<file path="config.mk">
export PLATFORM = asap7
export DESIGN_NAME = updown_count_ctrl_flat
export DESIGN_NICKNAME = d
export VERILOG_FILES = /design/src/rtl/updown_count_pkg.sv /design/src/rtl/updown_count_ctrl_if.sv /design/src/rtl/updown_prescaler.sv /design/src/rtl/updown_count_ctrl.sv /design/src/flat_wrapper.sv
export SDC_FILE = /design/constraint.sdc
export NUM_CORES = 1
export LEC_CHECK = 0
export BUFFER_PORTS_ARGS = -buffer_cell BUFx2_ASAP7_75t_R
export CAP_MARGIN = 20
export CORE_MARGIN = 2.5
export CORE_UTILIZATION = 35
export CORNER = BC
export DETAILED_ROUTE_END_ITERATION = 10
export GPL_TIMING_DRIVEN = 0
export HOLD_SLACK_MARGIN = 8.0
export PLACE_DENSITY_LB_ADDON = 0.08
export SLEW_MARGIN = 20
export SYNTH_ARGS = -nofsm -noshare
export SYNTH_HDL_FRONTEND = slang
export SYNTH_HIERARCHICAL = 1
export SYNTH_MINIMUM_KEEP_SIZE = 0
export SYNTH_SLANG_ARGS = --single-unit
</file>
<file path="constraint.sdc">
# times in ps, capacitances in fF
create_clock -name clk -period 550 [get_ports clk]
set_input_delay 27.5 -clock clk [delete_from_list [all_inputs] [get_ports clk]]
set_output_delay 27.5 -clock clk [all_outputs]
set_load 1 [all_outputs]
</file>
<file path="src/rtl/updown_count_pkg.sv">
`default_nettype none
// ============================================================================
// Module      : updown_count_pkg
// Description : Shared opcode/state encodings and width default for the
//               up/down counter controller.
// Revision    : 1.0  initial release
// ============================================================================
package updown_count_pkg;

  localparam int unsigned c_width_dflt = 4;

  typedef enum logic [2:0] {
    OP_NOP       = 3'd0,
    OP_LOAD      = 3'd1,
    OP_RUN_UP    = 3'd2,
    OP_RUN_DOWN  = 3'd3,
    OP_STOP      = 3'd4,
    OP_STEP_UP   = 3'd5,
    OP_STEP_DOWN = 3'd6,
    OP_SET_LIMIT = 3'd7
  } cmd_op_e;

  typedef enum logic [1:0] {
    ST_IDLE     = 2'd0,
    ST_RUN_UP   = 2'd1,
    ST_RUN_DOWN = 2'd2
  } state_e;

endpackage
`default_nettype wire

</file>
<file path="src/rtl/updown_count_ctrl_if.sv">
`default_nettype none
// ============================================================================
// Module      : updown_count_ctrl_if
// Description : Valid/ready command channel into the counter controller.
// Revision    : 1.0  initial release
// ============================================================================
interface updown_count_ctrl_if
  import updown_count_pkg::*;
#(
  parameter int unsigned WIDTH = c_width_dflt
) ();

  logic             cmd_valid;
  logic             cmd_ready;
  cmd_op_e          cmd_op;
  logic [WIDTH-1:0] cmd_data;

  modport master (
    output cmd_valid,
    output cmd_op,
    output cmd_data,
    input  cmd_ready
  );

  modport slave (
    input  cmd_valid,
    input  cmd_op,
    input  cmd_data,
    output cmd_ready
  );

endinterface
`default_nettype wire

</file>
<file path="src/rtl/updown_prescaler.sv">
`default_nettype none
// ============================================================================
// Module      : updown_prescaler
// Description : Free-running divider; tick is high while the count is all-ones.
// Revision    : 1.0  initial release
// ============================================================================
module updown_prescaler #(
  parameter int unsigned DIV_WIDTH = 25
) (
  input  wire logic clk,
  input  wire logic rst,
  input  wire logic clear,
  output logic      tick
);

  logic [DIV_WIDTH-1:0] cnt_q;
  logic [DIV_WIDTH-1:0] cnt_d;

  always_comb begin
    cnt_d = clear ? '0 : cnt_q + 1'b1;
  end

  always_ff @(posedge clk) begin
    if (rst) begin
      cnt_q <= '0;
    end else begin
      cnt_q <= cnt_d;
    end
  end

  assign tick = &cnt_q;

endmodule
`default_nettype wire

</file>
<file path="src/rtl/updown_count_ctrl.sv">
`default_nettype none
// ============================================================================
// Module      : updown_count_ctrl
// Description : Command-driven up/down counter controller with prescaled run
//               mode, programmable terminal limit and terminal-count pulse.
//               Optional: define UDC_BOUNCE_EN to reverse at limits instead
//               of wrapping.
// Revision    : 1.0  initial release
// ============================================================================
module updown_count_ctrl
  import updown_count_pkg::*;
#(
  parameter int unsigned WIDTH     = c_width_dflt,
  parameter int unsigned DIV_WIDTH = 25
) (
  input  wire logic          clk,
  input  wire logic          rst,
  updown_count_ctrl_if.slave cmd,
  output logic [WIDTH-1:0]   count,
  output logic               dir,
  output logic               running,
  output logic               tc
);

  localparam logic [WIDTH-1:0] c_one = {{(WIDTH-1){1'b0}}, 1'b1};

  state_e           state_q,   state_d;
  logic [WIDTH-1:0] count_q,   count_d;
  logic [WIDTH-1:0] limit_q,   limit_d;
  logic             dir_q,     dir_d;
  logic             running_q, running_d;
  logic             tc_q,      tc_d;
  logic             ready_q,   ready_d;

  logic w_accept;
  logic w_tick;
  logic w_clear;
  logic w_do_step;
  logic w_step_up;

  updown_prescaler #(
    .DIV_WIDTH (DIV_WIDTH)
  ) u_prescaler (
    .clk   (clk),
    .rst   (rst),
    .clear (w_clear),
    .tick  (w_tick)
  );

  always_comb begin
    state_d   = state_q;
    count_d   = count_q;
    limit_d   = limit_q;
    dir_d     = dir_q;
    tc_d      = 1'b0;
    w_accept  = cmd.cmd_valid & ready_q;
    ready_d   = ~w_accept;
    w_clear   = 1'b0;
    w_do_step = 1'b0;
    w_step_up = dir_q;

    // An accepted command always takes priority over a coincident tick.
    if (w_accept) begin
      case (cmd.cmd_op)
        OP_LOAD: begin
          count_d = (cmd.cmd_data > limit_q) ? limit_q : cmd.cmd_data;
        end
        OP_RUN_UP: begin
          dir_d   = 1'b1;
          state_d = ST_RUN_UP;
          w_clear = 1'b1;
        end
        OP_RUN_DOWN: begin
          dir_d   = 1'b0;
          state_d = ST_RUN_DOWN;
          w_clear = 1'b1;
        end
        OP_STOP: begin
          state_d = ST_IDLE;
        end
        OP_STEP_UP: begin
          dir_d     = 1'b1;
          w_do_step = 1'b1;
          w_step_up = 1'b1;
        end
        OP_STEP_DOWN: begin
          dir_d     = 1'b0;
          w_do_step = 1'b1;
          w_step_up = 1'b0;
        end
        OP_SET_LIMIT: begin
          limit_d = cmd.cmd_data;
          if (count_q > cmd.cmd_data) begin
            count_d = cmd.cmd_data;
          end
        end
        default: begin
        end
      endcase
    end else if (w_tick && (state_q != ST_IDLE)) begin
      w_do_step = 1'b1;
    end

    if (w_do_step) begin
      if (w_step_up) begin
        if (count_q < limit_q) begin
          count_d = count_q + 1'b1;
        end else begin
          tc_d = 1'b1;
`ifdef UDC_BOUNCE_EN
          count_d = (limit_q == '0) ? '0 : limit_q - 1'b1;
          dir_d   = 1'b0;
          if (state_q != ST_IDLE) begin
            state_d = ST_RUN_DOWN;
          end
`else
          count_d = '0;
`endif
        end
      end else begin
        if (count_q != '0) begin
          count_d = count_q - 1'b1;
        end else begin
          tc_d = 1'b1;
`ifdef UDC_BOUNCE_EN
          count_d = (limit_q == '0) ? '0 : c_one;
          dir_d   = 1'b1;
          if (state_q != ST_IDLE) begin
            state_d = ST_RUN_UP;
          end
`else
          count_d = limit_q;
`endif
        end
      end
    end

    running_d = (state_d != ST_IDLE);
  end

  always_ff @(posedge clk) begin
    if (rst) begin
      state_q   <= ST_IDLE;
      count_q   <= '0;
      limit_q   <= '1;
      dir_q     <= 1'b1;
      running_q <= 1'b0;
      tc_q      <= 1'b0;
      ready_q   <= 1'b0;
    end else begin
      state_q   <= state_d;
      count_q   <= count_d;
      limit_q   <= limit_d;
      dir_q     <= dir_d;
      running_q <= running_d;
      tc_q      <= tc_d;
      ready_q   <= ready_d;
    end
  end

  assign count         = count_q;
  assign dir           = dir_q;
  assign running       = running_q;
  assign tc            = tc_q;
  assign cmd.cmd_ready = ready_q;

endmodule
`default_nettype wire

</file>
<file path="src/flat_wrapper.sv">
// flat-port wrapper written by rule: the top's interface ports become plain ports
module updown_count_ctrl_flat import updown_count_pkg::*;
#(
  parameter int unsigned WIDTH     = c_width_dflt,
  parameter int unsigned DIV_WIDTH = 25
)
  (clk, rst, count, dir, running, tc, cmd_cmd_valid, cmd_cmd_op, cmd_cmd_data, cmd_cmd_ready);
  updown_count_ctrl_if #(.WIDTH(WIDTH)) cmd_i ();
  input  wire logic clk;
  input  wire logic rst;
  output logic [WIDTH-1:0] count;
  output logic dir;
  output logic running;
  output logic tc;
  input wire logic [$bits(cmd_i.cmd_valid)-1:0] cmd_cmd_valid;
  input wire logic [$bits(cmd_i.cmd_op)-1:0] cmd_cmd_op;
  input wire logic [$bits(cmd_i.cmd_data)-1:0] cmd_cmd_data;
  output wire logic [$bits(cmd_i.cmd_ready)-1:0] cmd_cmd_ready;
  assign cmd_i.cmd_valid = cmd_cmd_valid;
  assign cmd_i.cmd_op = cmd_cmd_op;
  assign cmd_i.cmd_data = cmd_cmd_data;
  assign cmd_cmd_ready = cmd_i.cmd_ready;
  updown_count_ctrl #(.WIDTH(WIDTH), .DIV_WIDTH(DIV_WIDTH)) u_core (.clk(clk), .rst(rst), .cmd(cmd_i), .count(count), .dir(dir), .running(running), .tc(tc));
endmodule
</file>
# == Word level (Yosys, flattened, before mapping) ==
# Index checks and enable logic that the tools add are counted.
# word_totals
reg_bits,39
latchBits,0
mem_bits_rw,0
romBits,0
inputBits,10
wordCells,63
n_memories,0
# op_classes
add_sub_neg,3
n_mul,0
n_div,0
n_lt_le_gt_ge,3
n_eq_ne,8
n_shift,0
mux,21
bitwise_logic,3
reduce_logical,17
# ops
cell,n
4-bit 2-to-1 mux,7
25-bit by 1-bit adder with 25-bit output (second input constant),1
25-bit AND reduction,1
3-bit == test (second input constant),4
2-bit OR reduction,6
1-bit 2-to-1 mux,9
4-bit greater-than comparator,2
4-bit one-hot mux with 2 select lines,1
2-bit nonzero test,4
3-bit by 2-bit == test with 1-bit output (second input constant),2
2-bit one-hot mux with 3 select lines,1
4-bit by 1-bit adder with 4-bit output (second input constant),1
4-bit less-than comparator,1
1-bit one-hot mux with 2 select lines,2
2-bit AND reduction,2
4-bit nonzero test,1
4-bit by 1-bit subtractor with 4-bit output (second input constant),1
3-bit by 1-bit == test with 1-bit output (second input constant),1
3-bit by 1-bit != test with 1-bit output (second input constant),1
3-bit AND reduction,1
3-bit nonzero test,1
2-bit 2-to-1 mux,1
1-bit inverter,2
1-bit AND,1
1-bit logical AND,1

# == Logic depth before layout (Yosys ltp) ==
# Gate-level depths: netlist of run 1.
# depth
depth_word,6
ltp_mapped,11
depth_no_buf,9

# == Modules after synthesis ==
# The synthesis of run 1 kept the hierarchy.
# by_module_without_submodules
module,n_inst,cells_each,area_each_um2,seq_area_each_um2
updown_count_ctrl,1,165,19.450,4.082
updown_prescaler,1,112,16.461,7.290

# == Worst setup path after synthesis of run 1 ==
# OpenSTA, ideal clock, no wires.
# synth_timing
kind,register to register
from,reg u_core.u_prescaler.cnt_q[0]
to,"reg u_core.count_q[0], in the netlist u_core/count[0]"
setup_time_ps,10.1
arrival_ps,270.1
required_ps,539.9
path_slack_ps,269.8
stages_incl_launch_ff,12
n_path_buf,2
cell_sequence,DFFHQNx1 -> OR5x1 -> OR5x1 -> BUFx6f -> OR3x1 -> INVx1 -> OA211x2 -> NOR2x2 -> OA21x2 -> BUFx6f -> AO21x1 -> OA211x2
# synth_between
elab_chain_len,6
# synth_rtl
element,line,text
start: declaration,updown_prescaler.sv:16,logic [DIV_WIDTH-1:0] cnt_q;
start signal: assignment,updown_prescaler.sv:27,cnt_q <= cnt_d;
25-bit AND reduction *,updown_prescaler.sv:31,assign tick = &cnt_q;
via u_core.w_tick,updown_count_ctrl.sv:36,logic w_tick;
1-bit logical AND *,updown_count_ctrl.sv:100,end else if (w_tick && (state_q != ST_IDLE)) begin
1-bit 2-to-1 mux *,updown_count_ctrl.sv:100,
1-bit 2-to-1 mux *,updown_count_ctrl.sv:63,if (w_accept) begin
"3-bit by 1-bit != test with 1-bit output (no source line), or another cell as far along",--,
3-bit AND reduction (no source line),--,
end signal: assignment,updown_count_ctrl.sv:152,count_q <= count_d;
end: declaration,updown_count_ctrl.sv:28,"logic [WIDTH-1:0] count_q, count_d;"
# The timed path passes the listed nets; every way through them passes the cells marked *.
# A chain may end at the register's enable or synchronous reset.

# == Worst setup path after layout of run 1 ==
# layout_timing
from,reg u_core.u_prescaler.cnt_q[0]
to,"reg u_core.count_q[2], in the netlist u_core/count[2]"
# The elaborated chain is that of the path after synthesis.

==> summary.txt, run 1 <==
Status
  • Status: complete, no violations

Timing
  • Final Critical Period: just under 300 ps
  • Post-Route Setup TNS: 0 ps
  • Fin crit share: between 50% and 60%
  • RSZ-0062 raised after global routing: no
  • F_max: 3426 MHz
  • Final Hold Viols: 0
  • Fin Hold WS: 10.88 ps
  • Final setup fails: 0
  • Worst-margin pin slew: 60.42 ps
  • Pins Over Slew Limit: 0
  • Clock Skew: 4.289 ps
  • Relative slew slack: 81.12%

Floorplan
  • Die area: 228.9 um2
  • Die height: 15.13 um
  • Starting density of the core: between 30 and 40%
  • Die W: 15.13 um
  • Rows: 36
  • # IOs: 18
  • Core area: 97.63 um2

Finish
  • Design area: 39.88 um2
  • Filler cells: 530
  • Commonest non-fill, non-tap cell in the layout: DFFHQNx1
  • Area growth from synthesis to layout: 11.04%
  • Share of cells above drive strength 1: 37.33%
  • Cell Count, Final, Fillers Out: 372
  • Most frequent cells in the layout: 39 x DFFHQNx1, 25 x BUFx2, 22 x NAND2x1
  • Utilization after layout: between 40% and 50%
  • Antenna cells: 0
  • Layout Nets: 309

Worst setup path
  • Worst r2r path cells: 11
  • Critical Path Max Stage Delay: between 50 and 60 ps
  • Critical path endpoint: u_core/count[2]
  • Required @ worst endpoint: 582 ps
  • Worst path cell trace: OR5x1, OR5x1, BUFx6f, OR3x1, INVx1, OA211x2, NOR2x2, OA21x2, BUFx6f, NAND2x1, AND4x1
  • WP data arrival: 324 ps
  • Type of origin of the critical path: flop
  • CP Launch Point: u_core/u_prescaler/cnt_q[0]
  • Stages on worst setup path: 11
  • FF-to-FF End: u_core/count[2]
  • WP buf/inv: 3
  • CP Class: reg -> reg
  • R2r startpoint: u_core/u_prescaler/cnt_q[0]
  • CP max FO: 9
  • Critical path's slowest cell: DFFHQNx1
  • R2r setup slk: around 260 ps
  • Crit end category: flop
  • Delay-heaviest family, CP: simple AND/OR/NAND/NOR gates

Placement
  • Placed Cells: 362
  • GPL Wtd Cong: 0.5408
  • IO Port Bufs: 13
  • HPWL after detailed placement: just over 500 um
  • Cell area after placement: ~39 um2

Drt
  • DRC viols: 0
  • Vias: 2551
  • Routed M3 length: between 200 and 300 um
  • Final wirelength: approximately 690 um
  • Via-to-Cell Ratio: 6.858
  • DR WL M4: 43 um
  • Initial DRC count: around 110
  • Antenna viol nets, final: 0
  • TritonRoute pass-1 iters: 3
  • M2 WL: around 340 um
  • Routed len/inst: about 1.9 um

Clock tree
  • CTS Buf Count: 5
  • Worst skew pair latency: slightly above 40 ps
  • CTS H-tree lvls: 2
  • CTS tree: built
  • Clock buffer depth: 2
  • Clock sink count: 39
  • CTS resizes: 0
  • Root buffer selected by CTS: BUFx2
  • Clock-pin slew on the worst setup and hold paths: 29 ps

GRT
  • Largest net degree at the start of global routing: 14
  • GRT overflow: 0
  • GRT Util Overall: around 3.7%
  • Wire length of the first global-routing pass: 1.140 mm
  • Vias in the first global route: 2316

Pwr
  • PwrDens: ~5300 mW/mm2
  • Worst IR Drop VDD: 1.237 mV
  • Lkg Pwr: 26.16 nW

Yosys
  • Top cells by area, synth: DFFHQNx1 32%, NAND2x1 5.4%, OR3x1 5.1%, OA211x2 4.5%, OAI21x1 4.2%
  • Avg Inst Size Synth: 0.1296 um2
  • Post-synthesis register bit count: 39
  • Primary FF master, synth: DFFHQNx1
  • Synth cell types: 44
  • Leading area contributor after synthesis: DFFHQNx1
  • Register area share after synthesis: 31.67%
  • Synth Net Count: between 200 and 300
  • Mapped Area: approximately 36 um2
  • Warnings from Yosys: 34
  • FFs w/ async S/R, synth: 0%
  • Syn Inst Count: 277
  • Synth top area share: 31.67%

Min path
  • Hold Path Class: in -> reg

Run
  • Max-cap violations: 0
## per-stage QoR
stage	power, mW	setup slack, ps
after floorplan	0.1430	269.8
after global placement	0.1490	256.6
after detailed placement	0.1490	256.6
after CTS	0.2142	257.9
after global routing	0.2194	248.2
final	0.2125	258.1
## worst reg2reg max path: stages, from the launching register on
cell and delay [ps]:
DFFHQNx1 52, OR5x1 38, OR5x1 35, BUFx6f 18
OR3x1 25, INVx1 7, OA211x2 23, NOR2x2 19
OA21x2 20, BUFx6f 15, NAND2x1 9, AND4x1 22
## per-layer routing
metal / part of all wire [%] / vias to the layer above / global-route usage, %
M5: 2.0 / 0 / 0.9622
M7: 0 / - / 0
M6: 0 / 0 / 0
M1: - / 1033 / -
M3: 42 / 83 / 6.241
M2: 49 / 1418 / 9.651
M4: 6.2 / 17 / 1.444
## worst min-delay path by stage
stage / endpoint / cells past startpoint / from
after floorplan: u_core/state_q[0] / 2 / cmd_cmd_op[0]
after global placement: u_core/u_prescaler/cnt_q[23] / 1 / u_core/u_prescaler/cnt_q[23]
after detailed placement: u_core/u_prescaler/cnt_q[23] / 1 / u_core/u_prescaler/cnt_q[23]
after CTS: u_core/cmd.cmd_ready / 3 / cmd_cmd_valid
after global routing: u_core/cmd.cmd_ready / 3 / cmd_cmd_valid
final: u_core/cmd.cmd_ready / 3 / cmd_cmd_valid
## registers in the layout (all words and copies together) (netlist names)
signal and cells:
u_core/cmd.cmd_ready 1, u_core/count 4, u_core/running 1, u_core/dir 1
u_core/tc 1, u_core/limit_q 4, u_core/state_q 2, u_core/u_prescaler/cnt_q 25
## cell usage after synthesis, types with 5 or more instances
cell type	instances
AND2x2	10
AND3x1	16
AO21x1	15
AOI21x1	9
BUFx2	5
BUFx6f	5
DFFHQNx1	39
INVx1	20
NAND2x1	22
OA211x2	14
OA21x2	11
OAI21x1	13
OR2x2	11
OR3x1	21
OR4x1	11
## cell families after synthesis
family          share of synthesized area [%]
xor+xnor                                3.613
flops                                   31.67
buf+inv                                 8.892
compound gates                          26.03
simple gates                            29.80
## repair_timing
action	in CTS	in global routing
hold endpoints to repair	1	1
setup buffers	0	0
hold buffers	1	1
## final cells by class
cell class,instances,area (um2),share of cell area [%]
inverters,21,0.9331,2.340
clock buffers,6,0.5978,1.499
repair buffers,15,1.094,2.742
plain buffers,19,2.260,5.667
clock inverters,2,0.1750,0.4388
multi-input cells,198,21.35,53.53
flip-flops and latches,39,11.37,28.52
well taps,72,2.100,5.265
## report_power, final
part	leakage, nW	internal, mW	switching [mW]
registers	6.21	0.109	0.00193
logic	19.4	0.0166	0.0175
clock network	0.576	0.0274	0.0402
Note: power is estimated with default switching activity, not from simulation.
==> inputs of run 2 (changes only) <==
==> constraint.sdc (replaced) <==
# times in ps, capacitances in fF
create_clock -name clk -period 300 [get_ports clk]
set_input_delay 15 -clock clk [delete_from_list [all_inputs] [get_ports clk]]
set_output_delay 15 -clock clk [all_outputs]
set_load 1 [all_outputs]
==> summary.txt, run 2 (synthesized netlist as in run 1, its figures left out) <==
Pwr
  • Lkg Pwr: 26.90 nW (+2.8%)
  • Switch Pwr: 110.2 uW (+85%)
  • Pint: 283.5 uW (+85%)
  • Comb pwr share: 17.0% (+1.0 points)
  • Reg power frac: 51.6% (-0.6 points)
  • Worst IR Drop VDD: 2.268 mV (+83%)
  • PwrDens: 9634 mW/mm2 (+81%)
  • Net switching fraction of the power: 27.98% (-0.071 points)
  • Clock Power Share: 31.4% (-0.4 points)

Worst setup path
  • WP buf/inv: 3 (unchanged)
  • Critical Path Max Stage Delay: 50 ps (-2 ps)
  • Critical path's slowest cell: DFFHQNx1
  • CP Class: reg -> reg
  • FF-to-FF End: u_core/count[2]
  • Worst path cell trace: OR5x1, OR5x1, BUFx6f, OR3x1, INVx1, OA211x2, NOR2x2, OA21x2, BUFx6f, NAND2x1, AND4x1
  • R2r startpoint: u_core/u_prescaler/cnt_q[1]
  • Required @ worst endpoint: 332 ps (-250 ps)
  • CP max FO: 9 (unchanged)
  • Delay-heaviest family, CP: simple AND/OR/NAND/NOR gates
  • R2r setup slk: 9 ps (-249 ps)
  • Worst r2r path cells: 11 (unchanged)
  • Crit end category: flop
  • Type of origin of the critical path: flop
  • WP data arrival: 323 ps (about the same)

Finish
  • Layout Nets: 322 (+4.2%)
  • Max reg flops: 25 (unchanged)
  • Commonest non-fill, non-tap cell in the layout: DFFHQNx1
  • Most frequent cells in the layout: 38 x DFFHQNx1, 36 x BUFx2, 22 x NAND2x1
  • Antenna cells: 0 (unchanged)
  • Share of cells above drive strength 1: 40.26% (+2.9 points)
  • Utilization after layout: 41.86% (+1.0 points)
  • Largest register by flop count: u_core/u_prescaler/cnt_q
  • Filler cells: 535 (+0.94%)
  • Area growth from synthesis to layout: 13.80%

Timing
  • Clock Skew: 4.204 ps (-0.08494 ps)
  • Pins Over Slew Limit: 0 (unchanged)
  • Final Hold Viols: 0 (unchanged)
  • Relative slew slack: 81.05% (about the same)
  • F_max: 3439 MHz (+0.37%)
  • Final Critical Period: 290.8 ps (-1.072 ps)
  • Post-Route Setup TNS: 0 ps (unchanged)
  • Fin crit share: 96.93% (+44 points)
  • RSZ-0062 raised after global routing: no
  • Worst-margin pin slew: 60.65 ps (+0.2291 ps)
  • Final setup fails: 0 (unchanged)

GRT
  • Wire length of the first global-routing pass: 1.155 mm (+1.3%)
  • Largest net degree at the start of global routing: 14 (unchanged)
  • Vias in the first global route: 2375 (+2.5%)
  • GRT overflow: 0 (unchanged)
  • GRT Util Overall: 3.786% (+0.042 points)

Clock tree
  • CTS tree: built
  • Worst skew pair latency: 41 ps (about the same)
  • CTS H-tree lvls: 2 (unchanged)
  • Clock sink count: 39 (unchanged)
  • Clock-pin slew on the worst setup and hold paths: 28 ps (about the same)
  • Clock buffer depth: 2 (unchanged)
  • Root buffer selected by CTS: BUFx2
  • CTS Buf Count: 5 (unchanged)

Floorplan
  • Die height: 15.13 um (unchanged)
  • Die area: 228.9 um2 (unchanged)
  • Rows: 36 (unchanged)
  • Starting density of the core: 36.78% (unchanged)
  • Core area: 97.63 um2 (unchanged)
  • Die W: 15.13 um (unchanged)
  • # IOs: 18 (unchanged)

Drt
  • M2 WL: 341 um (+0.59%)
  • Routed M3 length: 294 um (unchanged)
  • Final wirelength: 698 um (+0.87%)
  • Via-to-Cell Ratio: 6.712 (-2.1%)
  • Initial DRC count: 88 (-18%)
  • DRC viols: 0 (unchanged)
  • DR WL M4: 44 um (+2.3%)
  • Vias: 2584 (+1.3%)
  • Routed len/inst: 1.813 um (-2.5%)
  • TritonRoute pass-1 iters: 3 (unchanged)
  • Antenna viol nets, final: 0 (unchanged)

Status
  • Status: complete, no violations

Min path
  • Beginning of the worst hold path: cmd_cmd_op[2]
  • Hold path endpoint: u_core/state_q[1]
  • Worst Hold Depth: 4 (+1)
  • Hold Path Class: in -> reg

Run
  • Max-cap violations: 0 (unchanged)

Placement
  • IO Port Bufs: 13 (unchanged)
  • GPL Wtd Cong: 0.5408 (unchanged)
  • HPWL after detailed placement: 517.4 um (unchanged)
==> run 2: cell types whose count changed in the layout (fill, tap and decap cells not counted), sizes merged <==
| cell | change |
|---|---|
| BUF | +13 |
==> run 2: layout make-up <==
| type | instances | area (um2) | share of cell area (%) |
|---|---|---|---|
| clock buffer | 6 | 0.5978 | 1.463 |
| sequential | 39 | 11.39 | 27.86 |
| tap | 72 | 2.100 | 5.137 |
| inverter | 21 | 0.9331 | 2.283 |
| clock inverter | 2 | 0.1750 | 0.4281 |
| multi-input combinational | 198 | 21.35 | 52.23 |
| timing repair buffer | 28 | 2.070 | 5.066 |
| buffer | 19 | 2.260 | 5.530 |
==> run 2: how the worst max path moves through the flow <==
stage | start | endpoint | slack (ps) | depth (start not counted)
6_report | u_core/u_prescaler/cnt_q[1] | u_core/count[2] | 9 | 11
3_5_place_dp | u_core/u_prescaler/cnt_q[0] | u_core/count[0] | 7 | 11
4_1_cts | u_core/u_prescaler/cnt_q[0] | u_core/count[2] | 8 | 11
2_1_floorplan | u_core/u_prescaler/cnt_q[0] | u_core/count[0] | 20 | 11
3_3_place_gp | u_core/u_prescaler/cnt_q[0] | u_core/count[0] | 7 | 11
5_1_grt | u_core/u_prescaler/cnt_q[1] | u_core/count[2] | 0.2 | 11
==> run 2: metrics by stage <==
stage	hold WS (ps)	power, mW	area, um2	worst slack (ps)	instances
6_report	9.546	0.3937	40.87	9.208	385
5_1_grt	8.395	0.4067	40.87	0.1692	385
4_1_cts	8.403	0.3957	40.61	7.914	382
3_5_place_dp	36.65	0.2731	38.96	6.592	362
3_3_place_gp	36.48	0.2731	38.96	6.630	362
2_1_floorplan	22.41	0.2621	35.91	19.78	277
==> run 2: what timing repair did <==
| action | in CTS | in global routing |
|---|---|---|
| gates resized for setup | 0 | 1 |
| endpoints found under the setup margin | 0 | 1 |
| hold buffers | 12 | 1 |
| hold endpoints to repair | 11 | 1 |
| setup buffers | 0 | 2 |
==> run 2: tightest hold or removal path: stages <==
cell    delay (ps)
BUFx2           10
BUFx4f          15
OA21x2          17
NOR2x1           6
==> run 2: power by group through the flow <==
stage	Combinational [mW]	Sequential [mW]	Clock, mW
floorplan	0.0515	0.211	0
global placement	0.0621	0.211	0
detailed placement	0.0621	0.211	0
CTS	0.0656	0.203	0.127
global route	0.0705	0.203	0.133
finish	0.0669	0.203	0.124
==> run 2: metal layers <==
layer | vias up | track usage [%] | part of all wire, %
M1 | 1059 | - | -
M2 | 1424 | 9.651 | 49
M3 | 84 | 6.306 | 42
M4 | 17 | 1.495 | 6.3
M5 | 0 | 1.067 | 2.4
M6 | 0 | 0 | 0
M7 | - | 0 | 0
==> inputs of run 3 (changes only) <==
--- a/config.mk
+++ b/config.mk
@@ -8,7 +8,7 @@
 export BUFFER_PORTS_ARGS = -buffer_cell BUFx2_ASAP7_75t_R
 export CAP_MARGIN = 20
 export CORE_MARGIN = 2.5
-export CORE_UTILIZATION = 35
+export CORE_UTILIZATION = 30
 export CORNER = BC
 export DETAILED_ROUTE_END_ITERATION = 10
 export GPL_TIMING_DRIVEN = 0
==> summary.txt, run 3 (synthesized netlist as in run 1, its figures left out) <==
Placement
  • IO Port Bufs: 13 (unchanged)
  • Setup WS pre-CTS: 6.182 ps (-0.4102 ps)
  • HPWL after detailed placement: 543.4 um (+5.0%)
  • GPL Wtd Cong: 0.5303 (-1.9%)

Clock tree
  • CTS H-tree lvls: 2 (unchanged)
  • Worst skew pair latency: 42 ps (about the same)
  • Clock-pin slew on the worst setup and hold paths: 17 ps (-10 ps)
  • Clock buffer depth: 2 (unchanged)
  • Clock sink count: 39 (unchanged)
  • CTS tree: built
  • Root buffer selected by CTS: BUFx4
  • CTS resizes: 0 (unchanged)
  • CTS Buf Count: 5 (unchanged)

GRT
  • GRT overflow: 0 (unchanged)
  • Wire length of the first global-routing pass: 1.172 mm (+1.5%)
  • GRT Util Overall: 3.553% (-0.23 points)
  • Vias in the first global route: 2317 (-2.4%)
  • Largest net degree at the start of global routing: 12 (-2)

Run
  • Max-cap violations: 0 (unchanged)

Finish
  • Antenna cells: 0 (unchanged)
  • Filler cells: 583 (+9.0%)
  • Area growth from synthesis to layout: 13.68%
  • Multi-input gate area: 21.35 um2 (unchanged)
  • Layout Nets: 318 (-1.2%)
  • Most frequent cells in the layout: 39 x DFFHQNx1, 31 x BUFx2, 22 x NAND2x1
  • Max reg flops: 25 (unchanged)
  • Largest register by flop count: u_core/u_prescaler/cnt_q
  • Commonest non-fill, non-tap cell in the layout: DFFHQNx1
  • Register Area: 11.37 um2 (-0.13%)
  • Share of cells above drive strength 1: 39.16% (-1.1 points)

Drt
  • Antenna viol nets, final: 0 (unchanged)
  • Routed M3 length: 314 um (+6.8%)
  • Vias: 2540 (-1.7%)
  • Final wirelength: 735 um (+5.3%)
  • TritonRoute pass-1 iters: 3 (unchanged)
  • Via-to-Cell Ratio: 6.563 (-2.2%)
  • Routed len/inst: 1.899 um (+4.8%)
  • M2 WL: 362 um (+6.2%)
  • DRC viols: 0 (unchanged)
  • DR WL M4: 47 um (+6.8%)
  • Initial DRC count: 39 (-56%)

Worst setup path
  • WP data arrival: 330 ps (+7 ps)
  • Critical Path Max Stage Delay: 49 ps (about the same)
  • Worst path cell trace: OR5x1, OR5x1, BUFx6f, OR3x1, INVx1, OA211x2, NOR2x2, OA21x2, BUFx6f, AO21x1, OA211x2
  • Required @ worst endpoint: 342 ps (+10 ps)
  • CP max FO: 9 (unchanged)
  • Critical path's slowest cell: DFFHQNx1
  • Crit end category: flop
  • CP Class: reg -> reg
  • Type of origin of the critical path: flop

Pwr
  • Worst IR Drop VDD: 3.373 mV (+49%)
  • Lkg Pwr: 26.73 nW (-0.64%)
  • PwrDens: 9956 mW/mm2 (+3.3%)
  • Tot Pwr: 406.4 uW (+3.2%)

Floorplan
  • Die W: 15.94 um (+5.4%)
  • Starting density of the core: 31.42% (-5.4 points)
  • Rows: 39 (+8.3%)
  • # IOs: 18 (unchanged)
  • Die area: 254.1 um2 (+11%)
  • Die height: 15.94 um (+5.4%)
  • Core area: 114.3 um2 (+17%)

Timing
  • Fin crit share: 95.98% (-0.95 points)
  • Pins Over Slew Limit: 0 (unchanged)
  • Relative slew slack: 81.79% (+0.74 points)
  • Worst-margin pin slew: 58.28 ps (-2.374 ps)
  • Final Critical Period: 287.9 ps (-2.857 ps)
  • Final Worst Setup Slack: 12.07 ps (+2.857 ps)
  • Post-Route Setup TNS: 0 ps (unchanged)
  • Clock Skew: 1.997 ps (-2.207 ps)
  • RSZ-0062 raised after global routing: no
  • F_max: 3473 MHz (+0.99%)
  • Final setup fails: 0 (unchanged)
  • Final Hold Viols: 0 (unchanged)

Min path
  • Hold Path Class: in -> reg

Status
  • Status: complete, no violations
## run 3: cell count changes in the layout (fill, tap and decap cells not counted), sizes merged
cell | previous run | this run
BUF | 53 | 51
INV | 23 | 21
## run 3: routing by layer
layer | part of all wire (%) | track usage [%]
M5 | 1.6 | 0.7968
M6 | 0 | 0
M4 | 6.4 | 1.347
M2 | 49 | 9.140
M7 | 0 | 0
M3 | 43 | 6.060
## run 3: layout make-up
type | instances | share of cell area, %
sequential | 39 | 27.86
buffer | 19 | 5.536
clock buffer | 8 | 2.179
multi-input combinational | 198 | 52.29
timing repair buffer | 24 | 4.286
tap | 78 | 5.571
inverter | 21 | 2.286
## run 3: worst max-delay path: cells and delay by family, from the launching register on
family / cells / cell delay, ps
simple gates: 4 / 116
flops: 1 / 49
compound gates: 4 / 80
buf+inv: 3 / 39
## run 3: power by group
group / internal (mW) / leakage, nW / switching (mW)
logic: 0.0322 / 19.8 / 0.0328
registers: 0.200 / 6.21 / 0.00344
clock network: 0.0709 / 0.696 / 0.0670
## run 3: repair_timing
item                      4_1_cts  5_1_grt
setup buffers                   0        0
hold buffers                   11        0
hold endpoints to repair       11        0
## run 3: worst paths after layout
kind | start | depth (start not counted) | slack, ps | end
hold reg to reg | u_core/u_prescaler/cnt_q[23] | 1 | 37 | u_core/u_prescaler/cnt_q[23]
setup reg to reg | u_core/u_prescaler/cnt_q[0] | 11 | 12 | u_core/count[0]
hold / removal | cmd_cmd_op[2] | 4 | 9 | u_core/state_q[1]
setup / recovery | u_core/u_prescaler/cnt_q[0] | 11 | 12 | u_core/count[0]
## run 3: stage by stage
step	hold slack, ps	instance area, um2	util [%]	cells
after floorplan	22.41	35.91	-	277
after global placement	36.50	39.13	34.24	368
after detailed placement	36.53	39.13	34.24	368
after CTS	8.348	40.82	35.72	387
after global routing	9.974	40.82	35.72	387
final	8.984	40.82	35.72	387
